### src/rtl/word_bus_arbiter.sv
// Round-robin owner arbiter for the shared word bus: grants one requester at a time,
// inserts a one-cycle turnaround gap between owners and optionally limits hold time.
module word_bus_arbiter #(
    parameter int NREQ     = 4,
    parameter int WIDTH    = 32,
    parameter int MAX_HOLD = 16
) (
    input  logic                  clk,
    input  logic                  reset_n,
    input  logic [NREQ-1:0]       req,
    input  logic [NREQ-1:0]       done,
    input  logic [NREQ*WIDTH-1:0] data_in,
    output logic [NREQ-1:0]       grant,
    output logic [1:0]            bus_sel,
    output logic                  bus_valid,
    output logic [WIDTH-1:0]      bus_data,
    output logic                  timeout_evt
);

    localparam int HW = (MAX_HOLD > 1) ? $clog2(MAX_HOLD) : 1;
    localparam logic [HW-1:0] HOLD_LAST = HW'((MAX_HOLD > 0) ? MAX_HOLD - 1 : 0);

    typedef enum logic [1:0] {
        S_IDLE = 2'd0,
        S_OWN  = 2'd1,
        S_GAP  = 2'd2
    } state_t;

    state_t          state_q, state_d;
    logic [NREQ-1:0] grant_q, grant_d;
    logic [1:0]      sel_q, sel_d;
    logic [1:0]      ptr_q, ptr_d;
    logic [HW-1:0]   hold_q, hold_d;
    logic            tout_q, tout_d;

    logic [WIDTH-1:0] words [NREQ];
    logic [NREQ-1:0]  rot_req;
    logic [1:0]       pick_off;
    logic [1:0]       pick_idx;
    logic             pick_valid;
    logic             owner_req;
    logic             owner_done;
    logic             limit_hit;
    logic             release_own;

    // rot_req[k] is the request k places after the pointer, so the lowest set bit wins.
    generate
        for (genvar gi = 0; gi < NREQ; gi++) begin : g_req
            assign words[gi]   = data_in[gi*WIDTH +: WIDTH];
            assign rot_req[gi] = req[ptr_q + 2'(gi)];
        end
    endgenerate

    always_comb begin
        pick_off = '0;
        for (int k = NREQ - 1; k >= 0; k--) begin
            if (rot_req[k]) begin
                pick_off = 2'(k);
            end
        end
    end

    assign pick_valid = |req;
    assign pick_idx   = ptr_q + pick_off;

    assign owner_req   = req[sel_q];
    assign owner_done  = done[sel_q];
    assign limit_hit   = (MAX_HOLD != 0) && (hold_q == HOLD_LAST);
    assign release_own = owner_done || !owner_req || limit_hit;

    always_comb begin
        state_d = state_q;
        grant_d = grant_q;
        sel_d   = sel_q;
        ptr_d   = ptr_q;
        hold_d  = hold_q;
        tout_d  = 1'b0;
        case (state_q)
            S_IDLE, S_GAP: begin
                if (pick_valid) begin
                    state_d           = S_OWN;
                    grant_d           = '0;
                    grant_d[pick_idx] = 1'b1;
                    sel_d             = pick_idx;
                    hold_d            = '0;
                end else begin
                    state_d = S_IDLE;
                    grant_d = '0;
                end
            end
            S_OWN: begin
                hold_d = hold_q + HW'(1);
                if (release_own) begin
                    state_d = S_GAP;
                    grant_d = '0;
                    ptr_d   = sel_q + 2'd1;
                    // A timeout is flagged only when the limit alone forced the release.
                    tout_d  = limit_hit && owner_req && !owner_done;
                end
            end
            default: begin
                state_d = S_IDLE;
                grant_d = '0;
            end
        endcase
    end

    always_ff @(posedge clk or negedge reset_n) begin
        if (!reset_n) begin
            state_q <= S_IDLE;
            grant_q <= '0;
            sel_q   <= '0;
            ptr_q   <= '0;
            hold_q  <= '0;
            tout_q  <= 1'b0;
        end else begin
            state_q <= state_d;
            grant_q <= grant_d;
            sel_q   <= sel_d;
            ptr_q   <= ptr_d;
            hold_q  <= hold_d;
            tout_q  <= tout_d;
        end
    end

    assign grant       = grant_q;
    assign bus_sel     = sel_q;
    assign bus_valid   = (state_q == S_OWN);
    assign bus_data    = bus_valid ? words[sel_q] : '0;
    assign timeout_evt = tout_q;

endmodule

### config.mk
export PLATFORM = ihp-sg13g2
export DESIGN_NAME = word_bus_arbiter
export DESIGN_NICKNAME = d
export VERILOG_FILES = /design/src/rtl/word_bus_arbiter.sv
export SDC_FILE = /design/constraint.sdc
export NUM_CORES = 1
export LEC_CHECK = 0
export ABC_CLOCK_PERIOD_IN_PS = 1100
export BUFFER_PORTS_ARGS = -buffer_cell sg13g2_buf_2
export CAP_MARGIN = 10
export CORE_ASPECT_RATIO = 1.4
export CORE_UTILIZATION = 37
export CTS_CLUSTER_DIAMETER = 50
export CTS_CLUSTER_SIZE = 7
export DETAILED_ROUTE_END_ITERATION = 10
export GPL_TIMING_DRIVEN = 0
export PLACE_DENSITY = 0.86
export SLEW_MARGIN = 25
export SYNTH_ARGS = -nofsm -noshare
export SYNTH_HDL_FRONTEND = slang
export SYNTH_SLANG_ARGS = --single-unit
export TNS_END_PERCENT = 50
### constraint.sdc
create_clock -name clk -period 1.1 [get_ports clk]
set_input_delay 0.22 -clock clk [delete_from_list [all_inputs] [get_ports clk]]
set_output_delay 0.22 -clock clk [all_outputs]
set_load 0.02 [all_outputs]
==> results of run 1 <==
==> cells in the final DEF, fill, tap and decap left out, drive strengths merged <==
cell type  count
dfrbpq        15
nand2b         7
nand2          9
or2            2
a22oi          2
buf          224
nor4           1
mux4          33
and2          37
nand3          2
nor2b          4
nand4          2
nor2           9
inv            7
a21oi          6
o21ai         14
nor3           3
a21o           4
xor2           2
==> Yosys cell counts <==
master	number
sg13g2_nor4_1	1
sg13g2_a21o_1	4
sg13g2_dfrbpq_1	15
sg13g2_inv_1	6
sg13g2_and2_1	37
sg13g2_nor3_1	3
sg13g2_a22oi_1	2
sg13g2_nor2_1	9
sg13g2_a21oi_1	6
sg13g2_nand2b_2	1
sg13g2_nand3_1	2
sg13g2_buf_2	5
sg13g2_xor2_1	2
sg13g2_nand2b_1	6
sg13g2_buf_1	7
sg13g2_buf_8	2
sg13g2_o21ai_1	14
sg13g2_or2_1	2
sg13g2_mux4_1	33
sg13g2_nand4_1	2
sg13g2_nand2_1	9
sg13g2_nor2b_1	4
==> timing repair <==
item	4_1_cts	5_1_grt
pin swaps	11	22
setup endpoints to repair	42	43
setup buffers	7	9
gates resized for setup	67	30
==> per-stage QoR <==
step | hold WS, ps | setup WS, ps | TNS (ps) | util, %
6_report | 285 | -199 | -4370 | 72.6
5_1_grt | 315 | -235 | -6110 | 72.6
4_1_cts | 285 | -143 | -4370 | 67.5
3_5_place_dp | 276 | -760 | -21920 | 59.2
3_3_place_gp | 276 | -104 | -2520 | 57.9
2_1_floorplan | 286 | -9.03 | -180 | -
==> path summary, 6_finish.rpt <==
check	startpoint	to	slack, ps	depth (start not counted)
max	bus_sel[0]$_DFFE_PN0P_	bus_data[0]	-200	6
min	grant[3]$_DFFE_PN0P_	grant[3]$_DFFE_PN0P_	280	2
max reg2reg	bus_sel[0]$_DFFE_PN0P_	ptr_q[0]$_DFFE_PN0P_	-100	6
min reg2reg	grant[3]$_DFFE_PN0P_	grant[3]$_DFFE_PN0P_	280	2
max in group asynchronous	reset_n	state_q[0]$_DFFE_PN0P_	350	3
min in group asynchronous	reset_n	grant[1]$_DFFE_PN0P_	440	2
==> per-layer routing <==
layer   up-vias  GRT usage, %
Metal5        -             0
Metal2     1107          30.5
Metal4        0             0
Metal3       95          13.4
Metal1     1111             -
==> layout make-up <==
class	count	area, µm²
Clock inverter	1	5.44
Timing Repair Buffer	207	2560
Fill cell	338	2240
Sequential cell	15	738
Inverter	6	34.5
Multi-Input combinational cell	137	2230
Clock buffer	5	72.6
Buffer	12	296
==> state kept, by name (all words and copies together) (netlist names) <==
| name | cells |
|---|---|
| state_q | 2 |
| grant | 4 |
| hold_q | 4 |
| timeout_evt | 1 |
| bus_sel | 2 |
| ptr_q | 2 |
==> worst reg2reg max path: stages, from the launching register on <==
cell and delay (ps):
sg13g2_dfrbpq_2 210, sg13g2_buf_16 90, sg13g2_buf_4 110, sg13g2_mux4_1 280, sg13g2_o21ai_1 230, sg13g2_nand2_1 100, sg13g2_o21ai_1 50
==> power breakdown <==
part	total, mW	switching [mW]	internal, mW
Clock	0.289	0.120	0.169
Sequential	1.14	0.106	1.04
Combinational	5.59	2.08	3.51
==> cells by family after synthesis <==
kind of cell / after synthesis
muxes: 33
buffers and inverters: 20
AOI/OAI and AO/OA: 26
DFF: 15
xor gates and xnor gates: 2
and+or+nand+nor: 76
==> impl_metrics.env, run 1 <==
export IMPL_synth_cell_type_count=22
export IMPL_dpl_cell_count=363
export IMPL_tritoncts_clock_tree="done"
export IMPL_first_global_vias=2165
export IMPL_cts_root_buf="sg13g2_buf_4"
export IMPL_clkSlewWorstSetupHoldPaths_ps=40
export IMPL_global_route_overflow_total=0
export IMPL_gp_congestion=0.539
export IMPL_synth_ff_latch_count=15
export IMPL_area_growth_synth_to_final_pct=90.3
export IMPL_max_freq_mhz=770
export IMPL_coreArea_um2=8180
export IMPL_synth_simple_gate_area_share_pct=21.4
export IMPL_clk_path_buf_depth=2
export IMPL_path_max_fanout=8
export IMPL_die_w_um=113
export IMPL_worstSetupPathType="flop to output pin"
export IMPL_initial_antenna_violation_count=0
export IMPL_io_pins=178
export IMPL_drtAntennaViolNets=0
export IMPL_critical_path_max_stage_delay_ps=250
export IMPL_firstDrtPassIters=4
export IMPL_initial_utilization_pct=38.1
export IMPL_critical_path_most_common_cell="sg13g2_buf_16"
export IMPL_fp_row_count=28
export IMPL_design_die_area_um2=16200
export IMPL_cp_buffers_inverters=4
export IMPL_drc=0
export IMPL_synth_compound_area_share_pct=8.14
export IMPL_global_route_wire_length_before_repair_um=17700
export IMPL_synth_top_area_share_pct=40.3
export IMPL_postRouteWirelength_um=13900
export IMPL_metal2Wirelength_um=8210
export IMPL_floorplan_die_height_um=144
export IMPL_synth_area_mux_share_pct=40.3
export IMPL_post_cts_hold_buffer_count=0
export IMPL_wl_metal4_um=779
export IMPL_power_per_cell_area_nw_per_um2=1180
export IMPL_worst_slew_pin_transition_ps=240
export IMPL_tapcell_inserted=0
export IMPL_holdCritPathClass="flop to flop"
export IMPL_drt_vias_per_instance=6.04
export IMPL_maxSlewHeadroom_pct=90.4
export IMPL_vdd_drop_max_mv=13.0
export IMPL_highest_layer_used_for_signal_routing="Metal4"
export IMPL_post_synth_xor_area_fraction_pct=0.931
export IMPL_wl_metal3_um=4960
export IMPL_violations="setup timing"
export IMPL_cap_viol_max_count=0
export IMPL_cts_htree_levels=2
export IMPL_post_layout_cell_count=383
export IMPL_layout_cell_area_non_filler_um2=5930
export IMPL_portBuffers=176
export IMPL_layout_worst_path_cycle_share_pct=118
export IMPL_cp_end_kind="output pin"
export IMPL_critPathRequiredTime_ps=880
export IMPL_run_status="complete, but fails checks"
export IMPL_drt_initial_drc_count=161
export IMPL_synth_area_leader="sg13g2_mux4_1"
export IMPL_rsz0062_at_grt="true"
export IMPL_grt_start_max_net_pins=9
export IMPL_worst_ep_arrival_time_ps=1080
export IMPL_finalCriticalPeriod_ps=1300
export IMPL_drv_fanout=0
export IMPL_cp_cell_sequence="buf_16 -> buf_16 -> buf_16 -> mux4_1 -> and2_2 -> buf_8"
export IMPL_yosys_warnings=1
export IMPL_wl_per_cell_um=36.4
export IMPL_worst_slack_ps=-199
export IMPL_place_hpwl_um=10400
export IMPL_final_nets=522
export IMPL_synthesis_nets=310
export IMPL_finalMaxSlewViolations=0
export IMPL_vias=2313
export IMPL_hold_viol_final=0
export IMPL_clock_skew_final_ps=2.84
export IMPL_cp_top_family="buffers and inverters"
export IMPL_largest_family_of_logic_cells_by_synthesized_area="multiplexers"
export IMPL_globalRouteTotalUtil_pct=10.4
export IMPL_post_synth_main_area_contributors="sg13g2_mux4_1 (40%), sg13g2_dfrbpq_1 (24%), sg13g2_and2_1 (11%)"
export IMPL_p_total_mw=7.02
export IMPL_placed_cell_area_um2=4840
export IMPL_ant_diodes=0
export IMPL_numClockSinks=15
export IMPL_final_layout_size_suffix_gt1_share_pct=56.9
export IMPL_master_of_the_slowest_instance_on_the_critical_path="sg13g2_mux4_1"
export IMPL_p_leak_nw=218
export IMPL_syn_std_cell_area_um2=3120
export IMPL_worstSkewPairLatency_ps=180
export IMPL_synthesis_area_per_instance_um2=18.1
export IMPL_number_of_setup_violations_in_the_final_report=35
export IMPL_timing_critical_path_from_type="flop"
export IMPL_synthCells=172
export IMPL_tritoncts_num_buffers=5
export IMPL_synth_seq_area_share_pct=23.6
(Power assumes the default switching activity.)
==> run 2: changes to the inputs <==
--- a/config.mk
+++ b/config.mk
@@ -5,16 +5,16 @@
 export SDC_FILE = /design/constraint.sdc
 export NUM_CORES = 1
 export LEC_CHECK = 0
-export ABC_CLOCK_PERIOD_IN_PS = 1100
+export ABC_CLOCK_PERIOD_IN_PS = 1450
 export BUFFER_PORTS_ARGS = -buffer_cell sg13g2_buf_2
 export CAP_MARGIN = 10
 export CORE_ASPECT_RATIO = 1.4
-export CORE_UTILIZATION = 37
+export CORE_UTILIZATION = 40
 export CTS_CLUSTER_DIAMETER = 50
 export CTS_CLUSTER_SIZE = 7
 export DETAILED_ROUTE_END_ITERATION = 10
 export GPL_TIMING_DRIVEN = 0
-export PLACE_DENSITY = 0.86
+export PLACE_DENSITY = 0.88
 export SLEW_MARGIN = 25
 export SYNTH_ARGS = -nofsm -noshare
 export SYNTH_HDL_FRONTEND = slang
==> constraint.sdc (replaced) <==
create_clock -name clk -period 1.45 [get_ports clk]
set_input_delay 0.29 -clock clk [delete_from_list [all_inputs] [get_ports clk]]
set_output_delay 0.29 -clock clk [all_outputs]
set_load 0.02 [all_outputs]
==> impl_metrics.env, run 2 (synthesis results as in run 1) <==
export IMPL_design_die_area_um2=15300
export IMPL_cp_buffers_inverters=5
export IMPL_firstDrtPassIters=4
export IMPL_cp_top_family="buffers and inverters"
export IMPL_cp_end_kind="output pin"
export IMPL_drt_vias_per_instance=5.86
export IMPL_worst_ep_arrival_time_ps=1120
export IMPL_critPathRequiredTime_ps=1160
export IMPL_drt_initial_drc_count=154
export IMPL_cts_htree_levels=2
export IMPL_portBuffers=176
export IMPL_critical_path_cell_count=7
export IMPL_post_layout_cell_count=372
export IMPL_cp_cell_sequence="buf_8 -> buf_16 -> buf_8 -> buf_16 -> mux4_1 -> and2_1 -> buf_2"
export IMPL_fin_hold_ws_ps=281
export IMPL_register_area_um2=737
export IMPL_grt_busiest_layer="Metal2"
export IMPL_gp_congestion=0.623
export IMPL_clk_path_buf_depth=2
export IMPL_clock_skew_final_ps=0.643
export IMPL_first_global_vias=2108
export IMPL_worstSetupPathType="flop to output pin"
export IMPL_area_growth_synth_to_final_pct=69.6
export IMPL_power_per_cell_area_nw_per_um2=834
export IMPL_global_route_usage_metal4_pct=0.413
export IMPL_dpl_cell_count=363
export IMPL_reg2reg_depth=6
export IMPL_maxSlewHeadroom_pct=90.3
export IMPL_vdd_drop_max_mv=8.67
export IMPL_fillCellCount=354
export IMPL_final_nets=511
export IMPL_finalMaxSlewViolations=0
export IMPL_master_of_the_slowest_instance_on_the_critical_path="sg13g2_mux4_1"
export IMPL_drtAntennaViolNets=0
export IMPL_finalSetupTns_ps=0
export IMPL_cap_viol_max_count=0
export IMPL_worstHoldPathCells=2
export IMPL_ant_diodes=0
export IMPL_finalCriticalPeriod_ps=1410
export IMPL_grt_metal2_usage_pct=30.8
export IMPL_drv_fanout=0
export IMPL_multi_input_area_um2=2210
export IMPL_global_route_overflow_total=0
export IMPL_tritoncts_num_buffers=5
export IMPL_p_leak_nw=193
export IMPL_timing_critical_path_from_type="flop"
export IMPL_cts_root_buf="sg13g2_buf_4"
export IMPL_vias=2179
export IMPL_worstSkewPairLatency_ps=180
export IMPL_critical_path_max_stage_delay_ps=230
export IMPL_run_status="completed"
export IMPL_grt_start_max_net_pins=9
export IMPL_top_library_cells_by_usage_in_the_layout_fill_and_taps_aside="sg13g2_buf_2 (179), sg13g2_and2_1 (37), sg13g2_mux4_1 (33)"
export IMPL_layout_core_utilization_pct=70.1
export IMPL_postRouteWirelength_um=12200
export IMPL_initial_utilization_pct=41.3
export IMPL_global_route_usage_metal3_pct=13.8
export IMPL_path_max_fanout=8
export IMPL_place_hpwl_um=10500
export IMPL_initial_antenna_violation_count=0
export IMPL_globalRouteTotalUtil_pct=10.6
export IMPL_die_w_um=110
export IMPL_final_common_cell="sg13g2_buf_2"
export IMPL_clkSlewWorstSetupHoldPaths_ps=40
export IMPL_fp_row_count=27
export IMPL_hold_viol_final=0
export IMPL_numClockSinks=15
export IMPL_io_pins=178
export IMPL_p_total_mw=4.41
export IMPL_layout_worst_path_cycle_share_pct=97.1
export IMPL_floorplan_die_height_um=139
export IMPL_tritoncts_clock_tree="done"
export IMPL_worst_slew_pin_transition_ps=242
export IMPL_final_layout_size_suffix_gt1_share_pct=55.6
export IMPL_max_freq_mhz=711
export IMPL_holdCritPathClass="flop to flop"
export IMPL_tapcell_inserted=0
export IMPL_number_of_setup_violations_in_the_final_report=0
export IMPL_coreArea_um2=7540
export IMPL_post_cts_hold_buffer_count=0
export IMPL_wl_per_cell_um=32.9
export IMPL_drc=0
export IMPL_global_route_wire_length_before_repair_um=17300
run 2: where the power goes:
| group | total (mW) | internal [mW] | switching, mW |
|---|---|---|---|
| clock | 0.225 | 0.128 | 0.0966 |
| combinational | 3.33 | 1.95 | 1.38 |
| sequential | 0.858 | 0.783 | 0.0745 |
| total | 4.41 | 2.86 | 1.55 |
run 2: layer usage:
layer	up-vias	routed length, µm
Metal5	-	14
Metal3	73	4690
Metal1	1089	-
Metal2	1015	7110
Metal4	2	405
run 2: path summary, 6_finish.rpt:
check / slack (ps) / start / end
setup / recovery: 40 / bus_sel[0]$_DFFE_PN0P_ / bus_data[13]
hold / removal: 280 / grant[1]$_DFFE_PN0P_ / grant[1]$_DFFE_PN0P_
setup reg to reg: 290 / bus_sel[0]$_DFFE_PN0P_ / ptr_q[1]$_DFFE_PN0P_
hold reg to reg: 280 / grant[1]$_DFFE_PN0P_ / grant[1]$_DFFE_PN0P_
max in group asynchronous: 650 / reset_n / ptr_q[0]$_DFFE_PN0P_
min in group asynchronous: 500 / reset_n / bus_sel[1]$_DFFE_PN0P_
run 2: what timing repair did:
item / CTS / global route
hold endpoints to repair: 0 / 0
setup buffers: 1 / 2
setup endpoints to repair: 34 / 28
resized for setup: 38 / 13
pin swaps: 0 / 2
run 2: worst min-delay path, delay by kind of cell, from the launching register on:
family	cells	cell delay, ps
flip-flops	1	180
AND/OR/NAND/NOR	1	40
AO/OA/AOI/OAI	1	40
run 2: through the flow:
stage          worst slack [ps]  cell area (µm²)
2_1_floorplan               197             3120
3_3_place_gp                146             4720
3_5_place_dp               -460             4820
4_1_cts                    2.62             5120
5_1_grt                   -1.35             5290
6_report                   42.8             5290
run 2: area by class of cell:
class,instances,area share [%]
Clock inverter,1,0.103
Multi-Input combinational cell,137,41.7
Sequential cell,15,13.9
Timing Repair Buffer,194,37.8
Inverter,6,0.652
Buffer,14,4.39
Clock buffer,5,1.37
==> run 3: changes to the inputs <==
--- a/config.mk
+++ b/config.mk
@@ -6,15 +6,15 @@
 export NUM_CORES = 1
 export LEC_CHECK = 0
 export ABC_CLOCK_PERIOD_IN_PS = 1450
-export BUFFER_PORTS_ARGS = -buffer_cell sg13g2_buf_2
 export CAP_MARGIN = 10
 export CORE_ASPECT_RATIO = 1.4
 export CORE_UTILIZATION = 40
 export CTS_CLUSTER_DIAMETER = 50
 export CTS_CLUSTER_SIZE = 7
 export DETAILED_ROUTE_END_ITERATION = 10
+export DONT_BUFFER_PORTS = 1
 export GPL_TIMING_DRIVEN = 0
-export PLACE_DENSITY = 0.88
+export PLACE_DENSITY = 0.61
 export SLEW_MARGIN = 25
 export SYNTH_ARGS = -nofsm -noshare
 export SYNTH_HDL_FRONTEND = slang
==> impl_metrics.env, run 3 (synthesis results as in run 1) <==
export IMPL_run_status="completed"
export IMPL_drt_initial_drc_count=82
export IMPL_cts_root_buf="sg13g2_buf_4"
export IMPL_maxSlewHeadroom_pct=90.5
export IMPL_fp_row_count=27
export IMPL_p_total_mw=3.82
export IMPL_final_layout_size_suffix_gt1_share_pct=26.8
export IMPL_finalCriticalPeriod_ps=1400
export IMPL_tritoncts_clock_tree="done"
export IMPL_dp_worst_setup_slack_ps=-445
export IMPL_portBuffers=0
export IMPL_worstSetupPathType="flop to output pin"
export IMPL_die_w_um=110
export IMPL_grt_start_max_net_pins=16
export IMPL_first_global_vias=1497
export IMPL_clk_path_buf_depth=2
export IMPL_global_route_wire_length_before_repair_um=13600
export IMPL_worst_slew_pin_transition_ps=238
export IMPL_global_route_overflow_total=0
export IMPL_r2r_start="bus_sel[0]$_DFFE_PN0P_"
export IMPL_layout_worst_path_cycle_share_pct=96.8
export IMPL_rsz0062_at_grt="true"
export IMPL_cts_htree_levels=2
export IMPL_tapcell_inserted=0
export IMPL_clock_skew_final_ps=1.32
export IMPL_vdd_drop_max_mv=5.79
export IMPL_numClockSinks=15
export IMPL_cp_startpoint="bus_sel[0]$_DFFE_PN0P_"
export IMPL_tritoncts_num_buffers=5
export IMPL_wl_per_cell_um=51.4
export IMPL_timing_critical_path_from_type="flop"
export IMPL_holdCritPathClass="input pin to asynchronous set/reset pin"
export IMPL_worst_slack_ps=46.9
export IMPL_io_pins=178
export IMPL_worstSkewPairLatency_ps=180
export IMPL_final_common_cell="sg13g2_mux4_1"
export IMPL_number_of_setup_violations_in_the_final_report=0
export IMPL_clkSlewWorstSetupHoldPaths_ps=30
export IMPL_place_hpwl_um=8750
export IMPL_final_nets=333
export IMPL_top_library_cells_by_usage_in_the_layout_fill_and_taps_aside="sg13g2_mux4_1 (33), sg13g2_and2_2 (24), sg13g2_o21ai_1 (14)"
export IMPL_floorplan_die_height_um=139
export IMPL_initial_utilization_pct=41.3
export IMPL_path_max_fanout=8
export IMPL_power_per_cell_area_nw_per_um2=1060
export IMPL_fin_hold_ws_ps=208
export IMPL_hold_viol_final=0
export IMPL_postRouteWirelength_um=9960
export IMPL_critPathRequiredTime_ps=1160
export IMPL_reg2reg_depth=6
export IMPL_firstDrtPassIters=4
export IMPL_max_freq_mhz=713
export IMPL_drtAntennaViolNets=0
export IMPL_fillCellCount=449
export IMPL_area_growth_synth_to_final_pct=15.0
export IMPL_gp_congestion=0.677
export IMPL_coreArea_um2=7540
export IMPL_initial_antenna_violation_count=0
export IMPL_cp_end_kind="output pin"
export IMPL_worst_ep_arrival_time_ps=1110
export IMPL_design_die_area_um2=15300
export IMPL_globalRouteTotalUtil_pct=8.47
export IMPL_cap_viol_max_count=0
export IMPL_drc=0
export IMPL_vias=1573
export IMPL_drt_vias_per_instance=8.11
export IMPL_worst_reg2reg_path_endpoint="ptr_q[1]$_DFFE_PN0P_"
export IMPL_drv_fanout=0
export IMPL_p_leak_nw=272
export IMPL_post_cts_hold_buffer_count=0
export IMPL_finalMaxSlewViolations=0
export IMPL_setup_reg_to_reg_worst_slack_ps=270
export IMPL_ant_diodes=0
[run 3: changes by cell type in the layout (fill, tap and decap cells not counted), sizes merged]
| cell | delta |
|---|---|
| buf | -178 |
[run 3: per-stage QoR]
stage	utilization [%]	instances	setup TNS, ps	cell area, µm²
finish	47.5	194	0	3590
global route	47.5	194	-16.8	3590
CTS	45.4	189	0	3420
detailed placement	42.2	181	-7830	3180
global placement	41.3	172	0	3120
floorplan	-	172	0	3120
[run 3: worst max-delay path by stage]
stage,cells past startpoint,slack (ps),to
6_report,6,50,bus_data[25]
4_1_cts,6,7,bus_data[25]
5_1_grt,7,-6,bus_data[25]
3_3_place_gp,4,100,bus_data[26]
2_1_floorplan,4,200,bus_data[0]
3_5_place_dp,6,-440,bus_data[25]
[run 3: report_power, final]
part           internal [mW]  total (mW)  switching [mW]
logic                   1.51        2.68            1.18
registers              0.790       0.913           0.123
clock network          0.128       0.221          0.0924
[run 3: repair_timing]
| action | 4_1_cts | 5_1_grt |
|---|---|---|
| pin swaps | 0 | 3 |
| resized for setup | 39 | 24 |
| endpoints found under the setup margin | 36 | 27 |
| setup buffers | 2 | 1 |
[run 3: metal layers]
layer / track usage, % / wire length, µm / vias up / part of all wire (%)
Metal1: - / - / 735 / -
Metal2: 22.6 / 5370 / 774 / 54
Metal3: 12.3 / 4230 / 62 / 42
Metal4: 0.413 / 364 / 2 / 3.7
Metal5: 0 / 7 / - / 0.070
[run 3: final cells by class]
cell class	count	area (µm²)	share of cell area, %
inverters	6	32.7	0.911
flip-flops and latches	15	740	20.6
multi-input cells	137	2250	62.8
repair buffers	16	274	7.64
clock inverters	1	5.44	0.152
plain buffers	14	209	5.82
clock buffers	5	72.6	2.02
[run 3: worst max-delay path, cell delays in order (launching register included)]
cell             delay (ps)
sg13g2_dfrbpq_2         230
sg13g2_buf_8             90
sg13g2_buf_16            80
sg13g2_buf_8             70
sg13g2_buf_8             90
sg13g2_mux4_1           240
sg13g2_and2_2           130
